`config.mk`:
```
export PLATFORM = asap7
export DESIGN_NAME = alu_sequencer
export DESIGN_NICKNAME = d
export VERILOG_FILES = /design/src/rtl/alu_pkg.sv /design/src/rtl/alu_seq_prog_mem.sv /design/src/rtl/alu_sequencer.sv
export SDC_FILE = /design/constraint.sdc
export NUM_CORES = 1
export LEC_CHECK = 0
export ABC_AREA = 1
export BUFFER_PORTS_ARGS = -buffer_cell BUFx4_ASAP7_75t_R
export CORE_ASPECT_RATIO = 0.6
export CORE_MARGIN = 1
export CORE_UTILIZATION = 55
export CORNER = BC
export DETAILED_ROUTE_END_ITERATION = 6
export PLACE_DENSITY_LB_ADDON = 0.1
export SETUP_SLACK_MARGIN = 15.0
export SYNTH_ARGS = -nofsm -noshare
export SYNTH_HDL_FRONTEND = slang
export SYNTH_SLANG_ARGS = --single-unit
```
`constraint.sdc`:
```
# times in ps, capacitances in fF
create_clock -name i_clk -period 235 [get_ports i_clk]
set_clock_uncertainty 15 [all_clocks]
set_input_delay 23.5 -clock i_clk [delete_from_list [all_inputs] [get_ports i_clk]]
set_output_delay 23.5 -clock i_clk [all_outputs]
set_load 1 [all_outputs]
```
`src/rtl/alu_pkg.sv`:
```
// Shared definitions for the ALU and its sequencer.
// Contents: opcode encodings, instruction field layout and sequencer states.
package alu_pkg;

  localparam int DATA_W_DEFAULT = 8;
  localparam int INSTR_W        = 12;

  localparam int OPC_MSB = 11;
  localparam int OPC_LSB = 8;
  localparam int IMM_MSB = 7;
  localparam int IMM_LSB = 0;

  localparam logic [3:0] OP_ADD  = 4'b0000;
  localparam logic [3:0] OP_SUB  = 4'b0001;
  localparam logic [3:0] OP_MUL  = 4'b0010;
  localparam logic [3:0] OP_DIV  = 4'b0011;
  localparam logic [3:0] OP_SHL  = 4'b0100;
  localparam logic [3:0] OP_SHR  = 4'b0101;
  localparam logic [3:0] OP_ROL  = 4'b0110;
  localparam logic [3:0] OP_ROR  = 4'b0111;
  localparam logic [3:0] OP_AND  = 4'b1000;
  localparam logic [3:0] OP_OR   = 4'b1001;
  localparam logic [3:0] OP_XOR  = 4'b1010;
  localparam logic [3:0] OP_NOR  = 4'b1011;
  localparam logic [3:0] OP_NAND = 4'b1100;
  localparam logic [3:0] OP_XNOR = 4'b1101;
  localparam logic [3:0] OP_GT   = 4'b1110;
  localparam logic [3:0] OP_EQ   = 4'b1111;

  typedef enum logic [1:0] {IDLE, ISSUE, WAIT, DONE} seq_state_e;

endpackage

```
`src/rtl/alu_seq_prog_mem.sv`:
```
// Program store for the ALU sequencer.
// Synchronous write port, asynchronous read port.
module alu_seq_prog_mem
  import alu_pkg::*;
#(
  parameter int DEPTH = 16
) (
  input  logic                     i_clk,
  input  logic                     i_we,
  input  logic [$clog2(DEPTH)-1:0] i_waddr,
  input  logic [INSTR_W-1:0]       i_wdata,
  input  logic [$clog2(DEPTH)-1:0] i_raddr,
  output logic [INSTR_W-1:0]       o_rdata
);

  logic [INSTR_W-1:0] r_mem [DEPTH];

  // Contents survive reset, so there is no reset branch here.
  always_ff @(posedge i_clk) begin
    if (i_we) r_mem[i_waddr] <= i_wdata;
  end

  assign o_rdata = r_mem[i_raddr];

endmodule

```
`src/rtl/alu_sequencer.sv`:
```
// Issues a loaded (opcode, immediate) program to a registered ALU, one
// instruction at a time, feeding each result back through the accumulator.
module alu_sequencer
  import alu_pkg::*;
#(
  parameter int DATA_W      = DATA_W_DEFAULT,
  parameter int DEPTH       = 16,
  parameter int ALU_LATENCY = 1
) (
  input  logic                     i_clk,
  input  logic                     i_reset,
  input  logic                     i_prog_we,
  input  logic [$clog2(DEPTH)-1:0] i_prog_addr,
  input  logic [INSTR_W-1:0]       i_prog_data,
  input  logic                     i_start,
  input  logic [$clog2(DEPTH):0]   i_length,
  input  logic [DATA_W-1:0]        i_init_acc,
  output logic [DATA_W-1:0]        o_alu_a,
  output logic [DATA_W-1:0]        o_alu_b,
  output logic [3:0]               o_alu_opcode,
  input  logic [DATA_W-1:0]        i_alu_out,
  output logic [DATA_W-1:0]        o_acc,
  output logic                     o_busy,
  output logic                     o_done
);

  localparam int AW    = $clog2(DEPTH);
  localparam int PC_W  = AW + 1;
  localparam int CNT_W = (ALU_LATENCY > 1) ? $clog2(ALU_LATENCY) : 1;

  seq_state_e         r_state, w_stateNext;
  logic [PC_W-1:0]    r_pc, w_pcNext, r_len, w_lenClamped;
  logic [CNT_W-1:0]   r_waitCnt;
  logic [DATA_W-1:0]  r_acc, w_accNext, r_aluA, r_aluB;
  logic [3:0]         r_aluOpc;
  logic [INSTR_W-1:0] w_instr;
  logic               w_waitDone, w_progWe;

  assign w_progWe     = i_prog_we && (r_state == IDLE);
  assign w_waitDone   = (r_state == WAIT) && (r_waitCnt == CNT_W'(ALU_LATENCY - 1));
  assign w_lenClamped = (i_length > PC_W'(DEPTH)) ? PC_W'(DEPTH) : i_length;

  // Read at the next pc so the ISSUE operands can be registered on entry.
  alu_seq_prog_mem #(.DEPTH(DEPTH)) u_progMem (
    .i_clk   (i_clk),
    .i_we    (w_progWe),
    .i_waddr (i_prog_addr),
    .i_wdata (i_prog_data),
    .i_raddr (w_pcNext[AW-1:0]),
    .o_rdata (w_instr)
  );

  always_ff @(posedge i_clk or posedge i_reset) begin
    if (i_reset) r_state <= IDLE;
    else         r_state <= w_stateNext;
  end

  always_comb begin
    w_stateNext = r_state;
    w_pcNext    = r_pc;
    w_accNext   = r_acc;
    o_busy      = 1'b1;
    o_done      = 1'b0;
    case (r_state)
      IDLE: begin
        o_busy = 1'b0;
        if (i_start) begin
          w_accNext   = i_init_acc;
          w_pcNext    = '0;
          w_stateNext = (i_length == '0) ? DONE : ISSUE;
        end
      end
      ISSUE: w_stateNext = WAIT;
      WAIT: begin
        if (w_waitDone) begin
          w_accNext   = i_alu_out;
          w_pcNext    = r_pc + 1'b1;
          w_stateNext = ((r_pc + 1'b1) == r_len) ? DONE : ISSUE;
        end
      end
      DONE: begin
        o_done      = 1'b1;
        w_stateNext = IDLE;
      end
      default: w_stateNext = IDLE;
    endcase
  end

  // ALU operands load on entry to ISSUE, hold through WAIT, clear otherwise.
  always_ff @(posedge i_clk or posedge i_reset) begin
    if (i_reset) begin
      r_pc      <= '0;
      r_len     <= '0;
      r_acc     <= '0;
      r_waitCnt <= '0;
      r_aluA    <= '0;
      r_aluB    <= '0;
      r_aluOpc  <= '0;
    end else begin
      r_pc  <= w_pcNext;
      r_acc <= w_accNext;
      if (r_state == IDLE && i_start) r_len <= w_lenClamped;
      if (r_state == ISSUE)     r_waitCnt <= '0;
      else if (r_state == WAIT) r_waitCnt <= r_waitCnt + 1'b1;
      if (w_stateNext == ISSUE) begin
        r_aluA   <= w_accNext;
        r_aluB   <= DATA_W'(w_instr[IMM_MSB:IMM_LSB]);
        r_aluOpc <= w_instr[OPC_MSB:OPC_LSB];
      end else if (w_stateNext != WAIT) begin
        r_aluA   <= '0;
        r_aluB   <= '0;
        r_aluOpc <= '0;
      end
    end
  end

  assign o_acc        = r_acc;
  assign o_alu_a      = r_aluA;
  assign o_alu_b      = r_aluB;
  assign o_alu_opcode = r_aluOpc;

endmodule

```
==> results of run 1 <==
critical path, delay by kind of cell, from the launching register on:
kind	cells	cell delay (ps)
buffers and inverters	4	70
AO/OA/AOI/OAI	3	52
flip-flops	1	52
AND/OR/NAND/NOR	4	47
power breakdown:
| group | switching (mW) | internal, mW |
|---|---|---|
| sequential | 0.216 | 2.75 |
| clock | 0.532 | 0.652 |
| combinational | 3.07 | 2.14 |
registers in the layout, summed over array words and instances, names as in the netlist:
register         flops
o_alu_a              8
u_progMem.r_mem    192
r_state              2
r_len                5
o_alu_b              8
r_pc                 5
o_acc                8
r_waitCnt            1
o_alu_opcode         4
layer usage:
layer	track usage [%]	routed length, µm
M7	0	0
M6	0	0
M5	1.52	74
M4	3.95	589
M3	23.1	1930
M2	34.0	1850
path summary, 6_finish.rpt:
path,startpoint,endpoint,slack (ps),cells after the start
min reg2reg,u_progMem.r_mem[15][7]$_DFFE_PP_,u_progMem.r_mem[15][7]$_DFFE_PP_,32,2
max reg2reg,r_state[1]$_DFF_PP0_,o_alu_b[3]$_DFFE_PP0P_,-26,11
max,r_state[1]$_DFF_PP0_,o_alu_b[3]$_DFFE_PP0P_,-26,11
min,i_prog_data[10],u_progMem.r_mem[0][10]$_DFFE_PP_,2,4
max in group asynchronous,i_reset,r_pc[0]$_DFF_PP0_,172,5
min in group asynchronous,i_reset,o_alu_opcode[2]$_DFFE_PP0P_,5,5
cells by family (layout without fill, tap and decap cells):
| family | after synthesis | count (layout) | share of synthesized area, % |
|---|---|---|---|
| compound gates | 509 | 509 | 28.1 |
| xor+xnor | 9 | 9 | 0.754 |
| buf+inv | 381 | 589 | 11.6 |
| flops | 233 | 233 | 37.4 |
| other cells | 1 | 41 | 0.0229 |
| simple gates | 387 | 387 | 22.1 |
synthesized netlist by cell type (all sizes together), types with 6 or more instances:
| cell type | instances | area [µm²] |
|---|---|---|
| AND2 | 6 | 0.525 |
| AO21 | 196 | 17.1 |
| AOI21 | 125 | 14.6 |
| BUF | 113 | 10.3 |
| DFFASRHQN | 41 | 15.5 |
| DFFHQN | 192 | 56.0 |
| INV | 268 | 11.9 |
| NAND2 | 45 | 4.11 |
| NAND3 | 108 | 17.5 |
| NOR2 | 220 | 19.5 |
| OAI21 | 171 | 19.9 |
| XOR2 | 7 | 1.12 |
what timing repair did:
item                                    CTS  global route
endpoints found under the setup margin  214           218
cloned                                    7             0
gates resized for setup                  69            27
endpoints found under the hold margin    69             0
hold buffers                             58             0
setup buffers                            14             5
pin swaps                                18            15
per-stage QoR:
step	TNS [ps]	setup slack (ps)	power, mW	hold WS, ps
global placement	-731	-18.7	7.76	28.4
global route	-804	-31.7	9.63	0.799
CTS	-336	-19.0	9.24	0.381
finish	-464	-25.7	9.36	1.51
floorplan	-181	-9.16	6.90	10.4
detailed placement	-916	-21.3	7.80	28.5
cell type report:
type | instances | area share [%]
tap | 106 | 1.36
tie | 41 | 0.790
clock buffer | 21 | 2.42
inverter | 268 | 5.27
sequential | 233 | 31.5
multi-input combinational | 905 | 43.7
timing repair buffer | 300 | 14.9
==> metrics.txt, run 1 <==
outcome finished with violations; failing checks negative setup slack; number of global-route vias before repair around 12000; Max Clk Rate 3.84 GHz; most common cell after layout, fill and taps aside INVx1; max-slew violation count 0; Slowest-stage cell, CP DFFASRHQNx1; Final Core Density between 60% and 70%; Post-Route WL 4.45 mm; Congestion Overflow GR 0; Antenna Nets Post-Route 0; post-synthesis instance total 1520; Die ar. 429 µm²; die width 26.1 µm; relative slew slack between 50% and 60%; CP startpoint kind flip-flop; Seq/Total Area, Yosys 37.4%; Sink Count approximately 230; Final setup viols 45; All-Layer GR Usage about an eighth; drt pass-1 iters 4; Critical Path Max Stage Delay just over 50 ps; PD cells around 40000 nW/µm²; GPL Wtd Cong a little under 0.6; post-route cell area 227 µm²; Synth-to-Final Area Change 18.6%; Vias per Instance 7.42; cell area after synthesis approximately 190 µm²; asr flop ratio synth between 10% and 20%; critical path data arrival time 292 ps; Setup Crit Path Kind reg -> reg; crit-path most repeated cell BUFx3; commonest non-fill, non-tap cells in the layout INVx1, NOR2x1, AO21x1; Antenna Cells 0; Final Hold Viols 0; 1st-iter DRT viols approximately 230; post-placement cell area approximately 210 µm²; MaxCap Viol Count 0; DRC Markers 0; # fillers 1801; first-pass GRT wire length 6.81 mm; DR vias 13900; Seq cells post-synth 233; worst skew pair latency 64 ps; area of the multi-input gates 99.3 µm²; fin nets 1803; Post-Layout Cell Count 1874; CTS Buffer Depth 3; RSZ-0062 raised after global routing yes; Max H-tree Level 1; I/O pin total 71; post-route minimum period 261 ps; DP Wirelength 3.12 mm; Hold WC Path Type in -> reg; number of CTS-inserted buffers 13; Root Buffer BUFx8; register area 71.5 µm²; actual slew at the worst max-slew pin between 100 and 150 ps; Peak supply drop 13300 µV; clk slew on worst S/H paths 23 ps; Die Y around 16 µm; crit path max fanout 12; synth warn 1; FP Rows 53; wire length per cell approximately 2.4 µm; initial core utilization 55.7%; crit path cell chain BUFx3, NAND2x2, NOR2x2, NOR2x2, INVx2, BUFx3, OA21x2, BUFx3, AOI21x1, NOR2x1, OAI21x1; Syn Area/Cell 0.126 µm²; Buffers on Ports 70; Netlist cell types 33; leakage between 100 and 150 nW; Synth Flop Type DFFHQNx1; critical path data required time between 200 and 300 ps; placed insts 1769; share of post-route cells with drive strength above 1 21.1%; CP Capture Type flip-flop; worst setup margin -25.7 ps; Core ar. 344 µm²; final period utilization 111%; TritonCTS clock tree done; largest net degree at the start of global routing 42
Power figures use the tool's default switching activity.
==> run 2: changes to the inputs <==
Settings changed: ABC_AREA 1 to default.
==> run 2 against run 1 <==
Net effect: the run ends with negative hold slack, negative setup slack unresolved; count of clock-buffer cells in the layout is 1 lower; synthesized cell count fell by 21%; maximum frequency fell by 8.4%.
==> metrics.txt, run 2 <==
outcome finished with violations (unchanged); failing checks negative hold slack, negative setup slack (was negative setup slack); cell area after synthesis 158 µm² (was 191 µm²); top cells by area, synth DFFHQNx1, NAND2x1, DFFASRHQNx1, AO21x1, OA211x2 (was DFFHQNx1, OAI21x1, NOR2x1, NAND3x1, AO21x1); Hold WC Path Type in -> reg (unchanged); Die Y 15.1 µm (was 16.5 µm); Synth Flop Type DFFHQNx1 (unchanged); M3 wire length 1.73 mm (was 1.93 mm); Max H-tree Level 1 (unchanged); CP startpoint kind flip-flop (unchanged); DP Wirelength 2.47 mm (was 3.12 mm); Sink Count 233 (unchanged); CTS Buffer Depth 3 (unchanged); clk slew on worst S/H paths 17 ps (was 23 ps); Seq/Total Area, Yosys 45.4% (was 37.4%); die width 23.9 µm (was 26.1 µm); MaxCap Viol Count 0 (unchanged); Final Hold Viols 1 (was 0); post-placement cell area 171 µm² (was 210 µm²); commonest non-fill, non-tap cells in the layout DFFHQNx1, INVx1, NAND2x1 (was INVx1, NOR2x1, AO21x1); Setup TNS Final -999 ps (was -464 ps); Antenna Cells 0 (unchanged); DRC Markers 0 (unchanged); largest net degree at the start of global routing 42 (unchanged); All-Layer GR Usage 12.3% (was 12.8%); Syn Area/Cell 0.130 µm² (was 0.126 µm²); TritonCTS clock tree done (unchanged); Setup Crit Path Kind reg -> reg (unchanged); worst skew pair latency 64 ps (about the same); FP Rows 48 (was 53); Max Clk Rate 3.51 GHz (was 3.84 GHz); fin nets 1497 (was 1803); Seq cells post-synth 233 (unchanged); GPL Wtd Cong 0.571 (was 0.580); post-route cell area 193 µm² (was 227 µm²); leakage 128 nW (was 142 nW); Synth area leader DFFHQNx1 (unchanged); number of CTS-inserted buffers 13 (unchanged); 1st-iter DRT viols 274 (was 232); post-synthesis instance total 1208 (was 1520); Netlist cell types 34 (was 33); critical path data arrival time 326 ps (was 292 ps); Post-Layout Cell Count 1559 (was 1874); RSZ-0062 raised after global routing yes (unchanged); Congestion Overflow GR 0 (unchanged); worst setup margin -49.7 ps (was -25.7 ps); Vias per Instance 7.76 (was 7.42); Root Buffer BUFx8 (unchanged); first-pass GRT wire length 5.56 mm (was 6.81 mm); commonest cells in the netlist DFFHQNx1, NAND2x1, INVx1 (was INVx1, NOR2x1, AO21x1); Peak supply drop 19700 µV (was 13300 µV); dominant cell by count in the synthesized netlist DFFHQNx1 (was INVx1); Die ar. 360 µm² (was 429 µm²); share of post-route cells with drive strength above 1 41.3% (was 21.1%); # fillers 1417 (was 1801); I/O pin total 71 (unchanged); Core ar. 283 µm² (was 344 µm²); M2 Wirelength 1.62 mm (was 1.85 mm); critical path data required time 276 ps (was 267 ps); DR vias 12100 (was 13900); CP Capture Type flip-flop (unchanged); Place WS -40.5 ps (was -21.3 ps); wire length on M4 606 µm (was 589 µm); Post-Route WL 4.03 mm (was 4.45 mm); wire length per cell 2.58 µm (was 2.37 µm); max reg flops 192 (unchanged); Synth-to-Final Area Change 22.4% (was 18.6%); relative slew slack 62.8% (was 56.9%); Final setup viols 60 (was 45); PD cells 43900 nW/µm² (was 41200 nW/µm²); Buffers on Ports 70 (unchanged); number of global-route vias before repair 9914 (was 12300); asr flop ratio synth 17.6% (unchanged); hold_ws -0.533 ps (was 1.51 ps); placed insts 1406 (was 1769); synth warn 1 (unchanged); max-slew violation count 0 (unchanged); drt pass-1 iters 4 (unchanged); actual slew at the worst max-slew pin 119 ps (was 138 ps); crit path max fanout 12 (unchanged); Biggest register u_progMem.r_mem (unchanged); most common cell after layout, fill and taps aside DFFHQNx1 (was INVx1); post-route minimum period 285 ps (was 261 ps); Antenna Nets Post-Route 0 (unchanged); final period utilization 121% (was 111%); post-synth top area share 35.5% (was 29.3%); initial core utilization 55.7% (about the same)
run 2: cell types whose count changed in the layout (fill, tap and decap cells not counted), moves of 27 or more:
cell and change:
OA21x2 +98, OA211x2 +97, NOR2x1 -132, OR4x1 +27
AO21x1 -63, BUFx6f -28, BUFx2 +42, NAND3x1 -100
NAND2x2 +35, INVx1 -116, NAND2x1 +100, AOI21x1 -121
OAI21x1 -161
run 2: worst max-delay path, stage by stage (launching register included):
cell	delay, ps
DFFASRHQNx1	49
BUFx6f	20
AND3x1	21
AOI21x1	8
OAI22x1	20
BUFx6f	22
BUFx12f	18
NAND2x1	8
OA211x2	27
OR4x1	26
AO222x2	30
run 2: path summary, 6_finish.rpt:
check | slack, ps | to | start | cells past startpoint
worst max-delay path | -50 | o_alu_opcode[1]$_DFFE_PP0P_ | r_state[0]$_DFF_PP0_ | 10
worst min-delay path | -0.5 | o_acc[2]$_DFF_PP0_ | i_alu_out[2] | 6
worst max register to register | -50 | o_alu_opcode[1]$_DFFE_PP0P_ | r_state[0]$_DFF_PP0_ | 10
worst min register to register | 24 | o_alu_a[3]$_DFFE_PP0P_ | o_alu_a[3]$_DFFE_PP0P_ | 1
max in group asynchronous | 153 | o_alu_b[3]$_DFFE_PP0P_ | i_reset | 6
min in group asynchronous | 12 | o_acc[1]$_DFF_PP0_ | i_reset | 6
run 2: final cells by class:
cell class	instances	area [µm²]	share of cell area [%]
Clock inverter	2	0.190	0.0983
Timing Repair Buffer	291	29.6	15.3
Multi-Input combinational cell	729	75.8	39.3
Sequential cell	233	71.5	37.1
Clock buffer	20	4.69	2.43
Tie cell	41	1.79	0.930
Tap cell	96	2.80	1.45
Inverter	147	6.49	3.36
run 2: power by group:
group | internal (mW) | switching (mW)
combinational | 2.29 | 1.72
sequential | 2.80 | 0.576
clock | 0.551 | 0.526
run 2: kinds of logic after synthesis:
family / share of synthesized area [%]
simple gates: 19.6
xor+xnor: 0.712
buf+inv: 8.97
flops: 45.4
other cells: 0.0278
compound gates: 25.3
run 2: through the flow:
stage          total power, mW  util [%]
6_report                  8.46      68.2
5_1_grt                   8.67      68.2
4_1_cts                   8.20      65.7
3_5_place_dp              6.96      60.6
3_3_place_gp              6.94      60.6
2_1_floorplan             6.26         -
run 2: per-layer routing:
| layer | vias up | part of all wire, % | global-route usage (%) |
|---|---|---|---|
| M1 | 4474 | - | - |
| M2 | 6603 | 40 | 34.5 |
| M3 | 931 | 43 | 21.5 |
| M4 | 86 | 15 | 2.90 |
| M5 | 0 | 1.9 | 1.70 |
| M6 | 0 | 0 | 0 |
| M7 | - | 0 | 0 |
run 2: timing repair:
action                                  in CTS  in global routing
setup buffers                                5                 11
hold endpoints to repair                   256                  2
hold buffers                                95                  1
gates resized for setup                     48                 91
pin swaps                                   10                 26
gates cloned                                 5                 14
endpoints found under the setup margin     206                210
==> run 3: changes to the inputs <==
Settings changed: CELL_PAD_IN_SITES_DETAIL_PLACEMENT from default to 1, CELL_PAD_IN_SITES_GLOBAL_PLACEMENT from default to 1, CORE_UTILIZATION 55 to 44.
==> run 3 against run 2 <==
Net effect: first-iteration DRC count up 15%; largest power group unchanged; die area up 22%; flip-flop and latch count unchanged; the run ends with negative setup slack unresolved; global-route usage down 0.86 points.
==> metrics.txt, run 3 (same netlist as run 2, synthesis figures left out) <==
GPL Wtd Cong 0.560 (was 0.571); die width 26.4 µm (was 23.9 µm); Post-Layout Cell Count 1573 (was 1559); critical path data required time 274 ps (was 276 ps); PD cells 43400 nW/µm² (was 43900 nW/µm²); Antenna Cells 0 (unchanged); wire length per cell 2.81 µm (was 2.58 µm); most common cell after layout, fill and taps aside DFFHQNx1 (unchanged); sequential share of power 40.5% (was 39.9%); Max Clk Rate 3.52 GHz (was 3.51 GHz); max-slew violation count 0 (unchanged); Synth-to-Final Area Change 22.8% (was 22.4%); Congestion Overflow GR 0 (unchanged); hold_ws 1.66 ps (was -0.533 ps); Post-Route WL 4.42 mm (was 4.03 mm); worst skew pair latency 62 ps (was 64 ps); Final setup viols 59 (was 60); number of CTS-inserted buffers 13 (unchanged); post-placement cell area 173 µm² (was 171 µm²); share of post-route cells with drive strength above 1 42.6% (was 41.3%); largest net degree at the start of global routing 26 (was 42); Die Y 16.7 µm (was 15.1 µm); Antenna Nets Post-Route 0 (unchanged); DP Wirelength 2.86 mm (was 2.47 mm); All-Layer GR Usage 11.5% (was 12.3%); Net Sw Frac 33.5% (was 33.3%); fin nets 1503 (was 1497); Clk pwr share 12.3% (was 12.7%); 1st-iter DRT viols 316 (was 274); Peak supply drop 11600 µV (was 19700 µV); clk slew on worst S/H paths 19 ps (was 17 ps); relative slew slack 68.8% (was 62.8%); crit path max fanout 7 (was 12); post-route minimum period 284 ps (was 285 ps); leakage 129 nW (was 128 nW); final period utilization 121% (about the same); RSZ-0062 raised after global routing yes (unchanged); Core ar. 349 µm² (was 283 µm²); # fillers 2393 (was 1417); max reg flops 192 (unchanged); Vias per Instance 7.69 (was 7.76); Setup Crit Path Kind reg -> reg (unchanged); I/O pin total 71 (unchanged); FP Rows 53 (was 48); Final Hold Viols 0 (was 1); TritonCTS clock tree done (unchanged); post-route cell area 194 µm² (was 193 µm²); CP startpoint kind flip-flop (unchanged); Logic pwr share 47.2% (was 47.3%); Root Buffer BUFx8 (unchanged); commonest non-fill, non-tap cells in the layout DFFHQNx1, INVx1, AO21x1 (was DFFHQNx1, INVx1, NAND2x1); Int Pwr 5.58 mW (was 5.65 mW); DRC Markers 0 (unchanged); placed insts 1429 (was 1406); actual slew at the worst max-slew pin 99.9 ps (was 119 ps); Max H-tree Level 1 (unchanged); Hold WC Path Type in -> reg (unchanged); first-pass GRT wire length 6.29 mm (was 5.56 mm); Sink Count 233 (unchanged); failing checks negative setup slack (was negative hold slack, negative setup slack); DR vias 12100 (about the same); MaxCap Viol Count 0 (unchanged); Biggest register u_progMem.r_mem (unchanged); CTS Buffer Depth 3 (unchanged); worst setup margin -49.4 ps (was -49.7 ps); CP Capture Type flip-flop (unchanged); Die ar. 440 µm² (was 360 µm²); drt pass-1 iters 4 (unchanged); Tot Pwr 8.40 mW (was 8.46 mW); initial core utilization 45.2% (was 55.7%); number of global-route vias before repair 10600 (was 9914); Final Core Density 55.5% (was 68.2%); outcome finished with violations (unchanged); critical path data arrival time 324 ps (was 326 ps); Sw Pwr 2.82 mW (about the same); Buffers on Ports 70 (unchanged)
[run 3: cell types whose count changed in the layout (fill, tap and decap cells not counted), moves of 3 or more]
cell     delta
NAND2x2    +18
BUFx12f     -3
BUFx4f      -3
BUFx3      +11
BUFx6f      +4
NAND2x1    -16
AND3x2      +3
[run 3: cell type report]
class / count / area (µm²) / share of cell area, %
inverter: 147 / 6.50 / 3.36
timing repair buffer: 296 / 29.5 / 15.2
clock buffer: 20 / 4.49 / 2.32
multi-input combinational: 730 / 76.7 / 39.6
tie: 41 / 1.79 / 0.926
sequential: 233 / 71.5 / 37.0
tap: 106 / 3.09 / 1.60
[run 3: what timing repair did]
item / in CTS / in global routing
endpoints found under the hold margin: 225 / 2
hold buffers: 94 / 2
pin swaps: 29 / 26
gates resized for setup: 55 / 77
endpoints found under the setup margin: 194 / 143
setup buffers: 8 / 9
cloned: 5 / 6
[run 3: critical path, stage by stage (launching register included)]
cell and delay, ps:
DFFASRHQNx1 51, BUFx3 19, OAI21x1 8, AND5x1 29, AOI21x1 14, INVx3 10, AOI21x1 18, BUFx6f 21
OA211x2 31, OR4x1 23, AO222x2 30
[run 3: metrics by stage]
step / setup WS, ps / setup TNS (ps)
floorplan: -39.3 / -1819
global placement: -35.5 / -877
detailed placement: -36.5 / -956
CTS: -38.2 / -521
global route: -49.5 / -1251
finish: -49.4 / -1109
[run 3: final timing paths]
kind	start	to	slack [ps]	depth (start not counted)
worst max-delay path	r_pc[1]$_DFF_PP0_	o_alu_opcode[1]$_DFFE_PP0P_	-49	10
worst min-delay path	i_alu_out[7]	o_alu_a[7]$_DFFE_PP0P_	2	6
worst max register to register	r_pc[1]$_DFF_PP0_	o_alu_opcode[1]$_DFFE_PP0P_	-49	10
worst min register to register	o_acc[1]$_DFF_PP0_	o_acc[1]$_DFF_PP0_	23	1
max in group asynchronous	i_reset	r_pc[3]$_DFF_PP0_	172	5
min in group asynchronous	i_reset	r_pc[1]$_DFF_PP0_	10	5
[run 3: layer usage]
metal  wire [µm]  global-route usage, %  vias to the layer above
M6             0                      0                        0
M1             -                      -                     4485
M3          1870                   20.0                      675
M4           480                   2.80                       89
M2          1990                   32.3                     6851
M5            78                   1.40                        0
M7             0                      0                        -
[run 3: power by group through the flow]
stage	sequential, mW	clock [mW]	combinational (mW)
final	3.40	1.03	3.97
after global placement	3.39	0	3.62
after detailed placement	3.38	0	3.65
after floorplan	3.33	0	2.93
after CTS	3.35	1.04	3.85
after global routing	3.44	1.07	4.12
